## config.mk

```make
export PLATFORM = ihp-sg13g2
export DESIGN_NAME = fsm_stim_seq
export DESIGN_NICKNAME = d
export VERILOG_FILES = /design/src/rtl/fsm_stim_seq.sv
export SDC_FILE = /design/constraint.sdc
export NUM_CORES = 1
export LEC_CHECK = 0
export BUFFER_PORTS_ARGS = -buffer_cell sg13g2_buf_2
export CAP_MARGIN = 0
export CORE_MARGIN = 24
export CORE_UTILIZATION = 30
export DETAILED_ROUTE_END_ITERATION = 8
export PLACE_DENSITY = 0.48
export SLEW_MARGIN = 0
export SYNTH_ARGS = -nofsm -noshare
export SYNTH_HDL_FRONTEND = slang
export SYNTH_SLANG_ARGS = --single-unit
```

## constraint.sdc

```tcl
create_clock -name clk -period 2.1 [get_ports clk]
set_input_delay 0.21 -clock clk [delete_from_list [all_inputs] [get_ports clk]]
set_output_delay 0.21 -clock clk [all_outputs]
set_load 0.02 [all_outputs]
```

## src/rtl/fsm_stim_seq.sv

```systemverilog
// fsm_stim_seq: plays a table of {A,B} steps into the two-input Moore fsm,
//    each step held hold+1 cycles, and counts Q high cycles and Q rising edges.
// Latency: start at edge 0 -> fsm_reset for RST_CYC cycles -> sum(hold+1) RUN
//    cycles -> done pulse after edge RST_CYC+sum+1. No backpressure: start and
//    cfg_we are dropped while busy, and abort ends a run on the next edge.
// Ports: clk/reset (sync, active high); cfg_we/cfg_addr/cfg_a/cfg_b/cfg_hold
//    write one step slot while idle; start/num_steps launch a run; abort ends a
//    run; q is the fsm output. Outputs: fsm_reset/a/b drive the fsm, busy/done/err
//    give status, q_high_cnt/q_rise_cnt hold the Q statistics. All outputs are
//    registered.
module fsm_stim_seq #(
   parameter int DEPTH   = 8,
   parameter int HOLD_W  = 4,
   parameter int CNT_W   = 8,
   parameter int RST_CYC = 1
) (
   input  logic                       clk,
   input  logic                       reset,
   input  logic                       cfg_we,
   input  logic [$clog2(DEPTH)-1:0]   cfg_addr,
   input  logic                       cfg_a,
   input  logic                       cfg_b,
   input  logic [HOLD_W-1:0]          cfg_hold,
   input  logic                       start,
   input  logic [$clog2(DEPTH):0]     num_steps,
   input  logic                       abort,
   input  logic                       q,
   output logic                       fsm_reset,
   output logic                       a,
   output logic                       b,
   output logic                       busy,
   output logic                       done,
   output logic                       err,
   output logic [CNT_W-1:0]           q_high_cnt,
   output logic [CNT_W-1:0]           q_rise_cnt
);

   localparam int AW  = $clog2(DEPTH);
   localparam int NW  = AW + 1;
   localparam int RCW = (RST_CYC > 1) ? $clog2(RST_CYC) : 1;

   typedef enum logic [1:0] {IDLE, RST, RUN, DONE} state_t;

   typedef struct packed {
      logic              a;
      logic              b;
      logic [HOLD_W-1:0] hold;
   } step_t;

   state_t            state;
   step_t             tbl [DEPTH];
   logic [RCW-1:0]    rst_cnt;
   logic [AW-1:0]     step;
   logic [NW-1:0]     steps_n;
   logic [HOLD_W-1:0] hold_cnt;
   logic              q_prev;

   logic [AW-1:0]     step_nxt;
   logic              last_step;
   logic              start_ok;

   assign step_nxt  = step + AW'(1);
   assign last_step = ({1'b0, step} == (steps_n - NW'(1)));
   assign start_ok  = (num_steps != '0) && (num_steps <= NW'(DEPTH));

   always_ff @(posedge clk) begin
      if (reset) begin
         state      <= IDLE;
         fsm_reset  <= 1'b1;
         a          <= 1'b0;
         b          <= 1'b0;
         busy       <= 1'b0;
         done       <= 1'b0;
         err        <= 1'b0;
         q_high_cnt <= '0;
         q_rise_cnt <= '0;
         q_prev     <= 1'b0;
         rst_cnt    <= '0;
         step       <= '0;
         steps_n    <= '0;
         hold_cnt   <= '0;
         for (int i = 0; i < DEPTH; i++) tbl[i] <= '0;
      end else begin
         done <= 1'b0;
         err  <= 1'b0;
         if (abort && (state == RST || state == RUN)) begin
            // Abort wins over step advance and completion; counters keep
            // whatever they held before this edge.
            state     <= IDLE;
            fsm_reset <= 1'b0;
            a         <= 1'b0;
            b         <= 1'b0;
            busy      <= 1'b0;
         end else begin
            case (state)
               IDLE: begin
                  fsm_reset <= 1'b0;
                  a         <= 1'b0;
                  b         <= 1'b0;
                  busy      <= 1'b0;
                  if (cfg_we) tbl[cfg_addr] <= {cfg_a, cfg_b, cfg_hold};
                  if (start) begin
                     if (start_ok) begin
                        steps_n    <= num_steps;
                        q_high_cnt <= '0;
                        q_rise_cnt <= '0;
                        q_prev     <= 1'b0;
                        rst_cnt    <= '0;
                        busy       <= 1'b1;
                        fsm_reset  <= 1'b1;
                        state      <= RST;
                     end else begin
                        err <= 1'b1;
                     end
                  end
               end
               RST: begin
                  if (rst_cnt == RCW'(RST_CYC - 1)) begin
                     state     <= RUN;
                     fsm_reset <= 1'b0;
                     step      <= '0;
                     hold_cnt  <= tbl[0].hold;
                     a         <= tbl[0].a;
                     b         <= tbl[0].b;
                  end else begin
                     rst_cnt <= rst_cnt + RCW'(1);
                  end
               end
               RUN: begin
                  // Saturating statistics over the q seen in this RUN cycle.
                  if (q && (q_high_cnt != {CNT_W{1'b1}}))
                     q_high_cnt <= q_high_cnt + CNT_W'(1);
                  if (q && !q_prev && (q_rise_cnt != {CNT_W{1'b1}}))
                     q_rise_cnt <= q_rise_cnt + CNT_W'(1);
                  q_prev <= q;
                  if (hold_cnt == '0) begin
                     if (last_step) begin
                        state <= DONE;
                        a     <= 1'b0;
                        b     <= 1'b0;
                        busy  <= 1'b0;
                     end else begin
                        step     <= step_nxt;
                        hold_cnt <= tbl[step_nxt].hold;
                        a        <= tbl[step_nxt].a;
                        b        <= tbl[step_nxt].b;
                     end
                  end else begin
                     hold_cnt <= hold_cnt - HOLD_W'(1);
                  end
               end
               DONE: begin
                  // done is registered on the way out of DONE, so the pulse
                  // lands one edge after the last RUN cycle has been closed.
                  done  <= 1'b1;
                  state <= IDLE;
               end
               default: state <= IDLE;
            endcase
         end
      end
   end

endmodule

```

==> Word-level counts from Yosys, hierarchy flattened <==
Memories as Yosys holds them, arrays and structs flattened.
Index checks and enable logic that the tools add are counted.
{ "totals": {"mem_bits_rw": 48, "output_inout_bits": 22, "elab_cells": 123, "memories": 1, "ff_bits": 37, "inputBits": 19} }
{ "op_classes": {"eq_ne": 16, "reduce_logical": 29, "mux": 53, "n_lt_le_gt_ge": 1, "n_addsub": 6, "n_bitwise": 3} }
{ "memory_table": {"columns": ["memory", "depth", "width", "read_ports", "rd_clocked_by_memory_dff", "wr", "line", "text"], "rows": [
  ["tbl", 8, 6, 2, 0, 8, "51", "step_t tbl [DEPTH];"]
]} }
{ "op_table": {"columns": ["op", "count"], "rows": [
  ["2-to-1 mux 8 bit", 4],
  ["case mux 8 bit (2 select lines)", 2],
  ["2-to-1 mux 1 bit", 25],
  ["AND reduction 5 bit", 4],
  ["adder 8 x 1 -> 8 bit, second input constant", 2],
  ["inequality test 8 bit, second input constant", 2],
  ["AND reduction 4 bit", 4],
  ["2-to-1 mux 3 bit", 4],
  ["2-to-1 mux 4 bit", 3],
  ["2-to-1 mux 2 bit", 5],
  ["inequality test 2 bit, second input constant", 5],
  ["case mux 1 bit (2 select lines)", 4],
  ["case mux 2 bit (4 select lines)", 1],
  ["case mux 4 bit (2 select lines)", 1],
  ["subtractor 4 x 1 -> 4 bit, second input constant", 2],
  ["2-to-1 mux 6 bit", 1],
  ["inequality test 2 x 1 -> 1 bit, second input constant", 3],
  ["case mux 1 bit (3 select lines)", 2],
  ["case mux 3 bit (2 select lines)", 1],
  ["AND reduction 3 bit", 2],
  ["nonzero test 2 bit", 3],
  ["nonzero test 3 bit", 2],
  ["OR reduction 6 bit", 1],
  ["logical AND 1 bit", 5],
  ["other kinds (17)", 20]
]} }

==> Depth between registers and ports, before layout <==
Gate-level depths: netlist (run 1).
{ "logic_depth": {"word_depth": 8, "depth_mapped": 9, "ltp_nobuf": 6} }

==> Worst setup path before layout (run 1) <==
Ideal clock, no wire load.
{ "synth_timing": {"path_type": "register to register", "from": "register q_rise_cnt[0]", "to": "register q_rise_cnt[0]", "path_stages_with_launch": 9, "arrival_time_ns": 1.066, "path_buffers": 2, "setup_slack_ns": 0.911, "period_less_slack_ns": 1.189, "setup_time_ns": 0.122, "t_required_ns": 1.978, "path_cell_list": "dfrbpq_1 -> and4_1 -> buf_1 -> nand4_1 -> and2_1 -> buf_2 -> o21ai_1 -> a22oi_1 -> nor2_1"} }
{ "synth_between": {"elab_chain_len": 4, "word_cells_on_any_way": 7, "classes_between": "1 x add/sub; 2 x eq/ne; 2 x mux; 2 x reduce/logical"} }
{ "synth_rtl": {"columns": ["item", "line", "text"], "rows": [
  ["start, declared", "35", "output logic [CNT_W-1:0] q_rise_cnt"],
  ["start signal, assigned", "134", "q_rise_cnt <= q_rise_cnt + CNT_W'(1);"],
  ["parallel branches: the longest is 4 deep, another holds adder 8 x 1 -> 8 bit", null, null]
]} }
Parallel ways; which one is timed is not known. The select of a mux whose other input is x is not followed.
A chain may end at the register's enable or synchronous reset.

==> Worst setup path in the final report (run 1) <==
{ "layout_timing": {"from": "register state[1]", "to": "register q_high_cnt[4]"} }
{ "layout_between": {"elab_chain_len": 5, "word_cells_on_any_way": 12, "classes_between": "5 x eq/ne; 1 x mux; 1 x bitwise; 5 x reduce/logical"} }
{ "layout_rtl": {"columns": ["item", "line", "text"], "rows": [
  ["start, declared", "50", "state_t state;"],
  ["start signal, assigned", "68", "state <= IDLE;"],
  ["start signal, assigned", "89", "state <= IDLE;"],
  ["start signal, assigned", "111", "state <= RST;"],
  ["equality test 2 x 1 -> 1 bit / equality test 2 bit (equally long branches)", "86, 95", null],
  ["logical OR 1 bit", "86", "if (abort && (state == RST || state == RUN)) begin"],
  ["logical AND 1 bit", "86", null],
  ["NOT 1 bit (no line)", null, null],
  ["AND reduction 5 bit (no line)", null, null],
  ["end signal, assigned", "132", "q_high_cnt <= q_high_cnt + CNT_W'(1);"],
  ["end, declared", "34", "output logic [CNT_W-1:0] q_high_cnt,"]
]} }
Parallel ways exist; a longest one is shown, timed or not.

==> results of run 1 <==
worst min-delay path, cell delays in order:
cell and delay (ps):
buf_2 60, nand2_1 30, a21oi_1 50
how the worst max path moves through the flow:
stage	from	to	slack [ps]	cells after the start
6_report	state[1]$_SDFFE_PP0P_	q_high_cnt[4]$_SDFFE_PP0P_	620	6
5_1_grt	state[1]$_SDFFE_PP0P_	q_high_cnt[4]$_SDFFE_PP0P_	520	6
2_1_floorplan	q_rise_cnt[0]$_SDFFE_PP0P_	q_rise_cnt[0]$_SDFFE_PP0P_	910	8
3_5_place_dp	num_steps[0]	q_high_cnt[5]$_SDFFE_PP0P_	610	7
3_3_place_gp	num_steps[0]	q_rise_cnt[2]$_SDFFE_PP0P_	610	7
4_1_cts	state[0]$_SDFFE_PP0P_	tbl[6][3]$_SDFFCE_PN0P_	660	6
through the flow:
step                      cell area (sq um)   util  setup WS [ps]
after floorplan                        9090      -            911
after global placement                 9300  0.340            611
after detailed placement               9300  0.340            611
after CTS                             10100  0.370            658
after global routing                  10100  0.370            517
final                                 10100  0.370            623
placed cells by master, fill, tap and decap left out, drive strengths merged, types with 14 or more instances in the layout:
master,Yosys,layout
a21oi,32,32
buf,40,86
dfrbpq,84,84
inv,13,25
mux2,33,33
nand2,67,67
nand2b,14,14
nand3,17,17
nor2,37,37
nor2b,31,31
nor3,19,19
o21ai,62,62
tiehi,1,84
power by group:
| part | internal (mW) | total [mW] | switching, mW |
|---|---|---|---|
| registers | 2.21 | 2.23 | 0.0169 |
| clock network | 1.16 | 1.71 | 0.555 |
| logic | 0.0781 | 0.215 | 0.137 |
sequential cells by signal, summed over array words and instances, names as in the netlist:
register	cells
err	1
q_rise_cnt	8
b	1
q_prev	1
tbl	48
q_high_cnt	8
state	2
hold_cnt	4
busy	1
steps_n	4
step	3
a	1
done	1
fsm_reset	1
cells in the mapped netlist, types with 4 or more instances:
library cell  number
dfrbpq_1          84
nand2_1           66
o21ai_1           62
mux2_1            33
a21oi_1           32
nor2_1            32
nor2b_1           31
buf_1             21
nand3_1           17
nand2b_1          14
nor3_1            14
buf_2             13
inv_1             13
and2_1            10
mux4_1            10
a21o_1             6
a22oi_1            6
buf_4              6
nand4_1            5
nor2_2             5
nor3_2             5
a221oi_1           4
metal layers:
metal	vias to the layer above	GRT usage
Metal1	2022	-
Metal2	1690	0.121
Metal3	19	0.0838
Metal4	0	0
Metal5	-	0
cells by family (layout without fill, tap and decap cells):
group | count (synthesis) | after routing | synth area share
DFF | 84 | 84 | 0.485
and+or+nand+nor | 212 | 212 | 0.216
muxes | 43 | 43 | 0.115
AOI/OAI and AO/OA | 110 | 110 | 0.124
xor gates and xnor gates | 4 | 4 | 0.00684
other | 1 | 84 | 0.000855
buffers and inverters | 54 | 111 | 0.0521
final cells by class:
class                   instances  area [sq um]
clock inverters                12          65.3
flip-flops and latches         84          4120
clock buffers                  17           749
inverters                      13          70.8
multi-input cells             369          3930
tie cells                      84           610
repair buffers                 69           573
fillers                      1771         17200
==> impl_results.md, run 1 <==
* Tap cells at 0
* Hold Buf Count CTS at 0
* Number of max-fanout violations in the final report at 1
* Syn Area/Cell at 16.7 sq um
* Max_cap viols at 0
* Status: finished, violations left
* Fin crit share at 0.703
* GPL Wtd Cong at 0.481
* Post-DP HPWL at 13.2 mm
* Failing checks: max-fanout violations
* # placed instances at 619
* CTS buffer count at 17
* Iter 0 DRT Violations at 127
* Worst Tran Pin Value at 522 ps
* WL Metal4 at 87 microns
* CP required at 2280 ps
* Delay-heaviest family, CP: simple AND/OR/NAND/NOR gates
* Routed wl Metal3 at 8.03 mm
* DRT Wirelength at 17.3 mm
* Gates resized, CTS repair at 0
* HP Class: input pin to register
* Hold Startpoint: num_steps[0]
* First-pass GRT wire length at 26.8 mm
* RR Startpoint: state[1]$_SDFFE_PP0P_
* DRC Markers at 0
* Via count at 3731
* Relative slew slack at 0.792
* Synth top area share at 0.485
* CTS root buf: buf_8
* Clock transition at path regs at 30 ps
* Leak pwr at 1110 nW
* Total gr overflow at 0
* # diodes at 0
* Clk Latency, worst-skew pair at 300 ps
* Die width at 216 microns
* Hold Slack at 89.1 ps
* Core Footprint at 27300 sq um
* Peak supply drop at 6600 uV
* Highest Signal Layer: Metal4
* Port-buffer cells at 40
* Nets@finish at 657
* Router iterations before antenna repair at 4
* Die area at 46800 sq um
* Yosys warning count at 1
* Kind of critical path: register to register
* Final Total Pwr at 4.16 mW
* Starting density of the core at 0.311
* Synth cell types at 33
* Fin. max-slew vios at 0
* RSZ-0062 raised after global routing: no
* Layout cell share with drive strength beyond 1 at 0.105
* Critical path buffers and inverters at 0
* Global Route Usage Sum at 0.0503
* Main flop type after synthesis: dfrbpq_1
* Post-synthesis register bit count at 84
* Layout Area Growth over Synthesis at 19.1%
* DRT Metal2 WL at 9.20 mm
* Chip height at 216 microns
* Critical path data arrival time at 1660 ps
* Setup TNS Final at 0 ps
* Largest net degree at the start of global routing at 17
* R2R depth at 6
* Synth area leader: dfrbpq_1
* FF-to-FF End: q_high_cnt[4]$_SDFFE_PP0P_
* H-tree levels at 4
* Detail-routed via count per cell at 5.76
* Layout Skew at 4.32 ps
* Clock Path Buffers at 2
* Post-synthesis instance total at 508
* CP Capture Type: register
* Vias in the first global route at 3901
* Pwr dens at 411 nW/um^2
* Routed Antenna Nets at 0
* Slowest CP cell: nand2b_1
* # rows at 43
* R2R Setup Slk at 620 ps
* Sequential share of the synthesized area at 0.485
* I/O pin cnt at 41
* WL/cell at 26.7 microns
* Tmin final at 1480 ps
* CP most frequent cell: o21ai_1
* Worst path cell trace: nor2b_1 > nand2b_1 > o21ai_1 > nor2_2 > o21ai_1 > o21ai_1
* Critical Path Start Type: register
* Fmax at 677 MHz
* CTS tree: done
* Top cells by area, synth: dfrbpq_1, mux2_1, o21ai_1, nand2_1, mux4_1
* Crit-path max FO at 8
* Initial antenna violation count at 0
* Final hold vios at 0
* Clock sink count at 84
* Post-CTS Setup Bufs at 0
* Final Setup Violations at 0
* Hold Path Cell Cnt at 3
* Mapped Area at 8490 sq um
* CP max stage delay at 300 ps
* Hold endpoint: steps_n[0]$_SDFFE_PP0P_
* Final cell count without fillers at 648
(Power assumes the default switching activity.)
==> run 2: changes to the inputs <==
ABC_AREA = 1   (was not set)
PLACE_DENSITY = 0.5   (was 0.48)
clock period = 1.3 ns   (was 2.1 ns; I/O delays follow)
==> impl_results.md, run 2 <==
* Initial antenna violation count at 0 (unchanged)
* CP required at 1470 ps (-810 ps)
* Syn Area/Cell at 14.8 sq um (-11%)
* Leak pwr at 1020 nW (-8.5%)
* Relative slew slack at 0.885 (+0.0930)
* Largest register FFs at 48 (unchanged)
* Global Route Usage Sum at 0.0511 (+0.000769)
* First-pass GRT wire length at 26.3 mm (-2.0%)
* Most frequent cells in the layout: nand2_1, tiehi, dfrbpq_1
* Layout cell share with drive strength beyond 1 at 0.164 (+0.0595)
* Routed wl Metal3 at 7.63 mm (-5.0%)
* Fillers at 1675 (-5.4%)
* Clock Path Buffers at 2 (unchanged)
* Number of max-fanout violations in the final report at 1 (unchanged)
* Top reg by flops: tbl
* Highest Signal Layer: Metal5
* GPL Wtd Cong at 0.518 (+7.8%)
* WL/cell at 22.7 microns (-15%)
* Total gr overflow at 0 (unchanged)
* Vias in the first global route at 4117 (+5.5%)
* Setup TNS Final at 0 ps (unchanged)
* Max_cap viols at 0 (unchanged)
* Commonest non-fill, non-tap cell in the layout: nand2_1
* Top-count cell post-synth: nand2_1
* Main flop type after synthesis: dfrbpq_1
* Mapped Area at 7980 sq um (-6.0%)
* Synth top area share at 0.516 (+0.0310)
* Router iterations before antenna repair at 4 (unchanged)
* HP Class: input pin to register
* Die area at 44600 sq um (-4.7%)
* Starting density of the core at 0.309 (-0.00200)
* CTS root buf: buf_8
* DRT Wirelength at 16.7 mm (-3.7%)
* Final hold vios at 0 (unchanged)
* Critical path buffers and inverters at 1 (+1)
* RR Startpoint: q_high_cnt[3]$_SDFFE_PP0P_
* Tmin final at 1180 ps (-294 ps)
* Post-synthesis instance total at 539 (+6.1%)
* Top Registers: tbl (48), q_high_cnt (8), q_rise_cnt (8)
* Port-buffer cells at 40 (unchanged)
* Tap cells at 0 (unchanged)
* Slowest CP cell: dfrbpq_1
* Clock transition at path regs at 30 ps (about the same)
* Fmax at 845 MHz (+25%)
* Via count at 3977 (+6.6%)
* Final Setup Violations at 0 (unchanged)
* Commonest cells post-synth: nand2_1, dfrbpq_1, o21ai_1
* Crit-path max FO at 4 (-4)
* DRC Markers at 0 (unchanged)
* Peak supply drop at 8270 uV (+25%)
* # rows at 42 (-2.3%)
* Post-DP HPWL at 13.1 mm (-0.58%)
* Detail-routed via count per cell at 5.40 (-6.2%)
* Die width at 211 microns (-2.4%)
* DRT Metal2 WL at 8.81 mm (-4.2%)
* Hold Path Cell Cnt at 3 (unchanged)
* # diodes at 0 (unchanged)
* I/O pin cnt at 41 (unchanged)
* Critical Path Start Type: register
* R2R Setup Slk at 120 ps (-510 ps)
* Final Total Pwr at 8.18 mW (+97%)
* Hold Slack at 16.2 ps (-72.9 ps)
* Delay-heaviest family, CP: simple AND/OR/NAND/NOR gates
* WL Metal4 at 205 microns (+140%)
* Chip height at 211 microns (-2.4%)
* Layout Skew at 6.75 ps (+2.43 ps)
* Post-synthesis register bit count at 84 (unchanged)
* R2R depth at 11 (+5)
* CP max stage delay at 200 ps (-100 ps)
* Critical path data arrival time at 1360 ps (-300 ps)
* Routed Antenna Nets at 0 (unchanged)
* FF-to-FF End: q_high_cnt[2]$_SDFFE_PP0P_
* Iter 0 DRT Violations at 74 (-42%)
* Worst path cell trace: nand4_1 > nor2b_2 > nand2_2 > nor2b_2 > nand2_2 > nand2_2 > nand2_2 > buf_4 > nand3_1 > nand2_1 > nor2_1
* Hold Startpoint: start
* Sequential share of the synthesized area at 0.516 (+0.0310)
* Synth area leader: dfrbpq_1
* Fin. max-slew vios at 0 (unchanged)
* Core Footprint at 25800 sq um (-5.4%)
* Nets@finish at 745 (+13%)
* Synth cell types at 29 (-12%)
* Kind of critical path: register to register
* CP most frequent cell: nand2_2
* Hold endpoint: err$_SDFF_PP0_
* H-tree levels at 4 (unchanged)
* Failing checks: max-fanout violations
* CTS tree: done
* Top cells by area, synth: dfrbpq_1, nand2_1, o21ai_1, nand3_1, nor2_1
* Clock sink count at 84 (unchanged)
* Fin crit share at 0.910 (+0.207)
* Largest net degree at the start of global routing at 17 (unchanged)
* Yosys warning count at 1 (unchanged)
* CTS buffer count at 17 (unchanged)
* CP Capture Type: register
* Clk Latency, worst-skew pair at 300 ps (about the same)
* Worst Tran Pin Value at 289 ps (-233 ps)
* Layout Area Growth over Synthesis at 27.5%
* Pwr dens at 803 nW/um^2 (+95%)
* Status: finished, violations left
==> run 2: cell count changes in the layout (fill, tap and decap cells not counted), moves of 7 or more <==
| cell | change |
|---|---|
| a21oi_2 | +9 |
| a22oi_1 | +15 |
| and2_1 | -7 |
| buf_1 | +15 |
| buf_2 | +9 |
| inv_1 | +27 |
| mux2_1 | -33 |
| mux4_1 | -10 |
| nand2_1 | +41 |
| nand2_2 | +16 |
| nand3_1 | +34 |
| nor2_1 | +15 |
| nor2b_1 | -17 |
==> run 2: timing repair <==
action	CTS	global route
setup buffers	0	9
gates resized for setup	0	23
hold buffers	0	0
setup endpoints to repair	0	73
==> run 2: final cells by class <==
cell class	instances	area [sq um]	area share
Clock inverter	12	65.3	0.00642
Inverter	47	283	0.0278
Multi-Input combinational cell	393	3480	0.342
Timing Repair Buffer	99	869	0.0854
Tie cell	84	610	0.0599
Sequential cell	84	4120	0.405
Clock buffer	17	749	0.0736
==> run 2: routing by layer <==
layer	up-vias	track usage
Metal5	-	0
Metal4	6	0
Metal3	46	0.0873
Metal2	1760	0.120
Metal1	2165	-
==> run 2: cell families (layout without fill, tap and decap cells) <==
| logic type | after synthesis | count (layout) | synth area share |
|---|---|---|---|
| AOI/OAI and AO/OA | 116 | 116 | 0.138 |
| xor gates and xnor gates | 5 | 5 | 0.00909 |
| buffers and inverters | 61 | 175 | 0.0559 |
| DFF | 84 | 84 | 0.516 |
| other | 1 | 84 | 0.000909 |
| and+or+nand+nor | 272 | 272 | 0.281 |
==> run 2: worst reg2reg max path, stage delays in order, from the launching register on <==
cell      delay [ps]
dfrbpq_1         200
nand4_1          180
nor2b_2          110
nand2_2           70
nor2b_2           90
nand2_2           60
nand2_2           40
nand2_2           70
buf_4            100
nand3_1           40
nand2_1           50
nor2_1            60
==> run 2: how the worst max path moves through the flow <==
stage | start | end | slack (ps) | depth (start not counted)
after floorplan | q_rise_cnt[1]$_SDFFE_PP0P_ | q_rise_cnt[5]$_SDFFE_PP0P_ | 120 | 10
after global placement | step[1]$_SDFFE_PP0P_ | step[1]$_SDFFE_PP0P_ | 20 | 10
after detailed placement | num_steps[0] | q_rise_cnt[1]$_SDFFE_PP0P_ | 10 | 11
after CTS | state[1]$_SDFFE_PP0P_ | tbl[3][5]$_SDFFCE_PN0P_ | 5 | 6
after global routing | state[1]$_SDFFE_PP0P_ | tbl[7][1]$_SDFFCE_PN0P_ | -7 | 8
final | q_high_cnt[3]$_SDFFE_PP0P_ | q_high_cnt[2]$_SDFFE_PP0P_ | 120 | 11
==> run 2: through the flow <==
stage	setup slack, ps	util	cell area (sq um)	instances
floorplan	116	-	8580	622
global placement	19.9	0.356	9200	698
detailed placement	14.2	0.356	9200	698
CTS	4.59	0.388	10000	727
global route	-6.91	0.394	10200	736
finish	117	0.394	10200	736
==> run 2: where the power goes <==
group	switching, mW	internal (mW)
sequential	0.126	3.88
combinational	0.904	0.533
clock	0.868	1.87
total	1.90	6.28
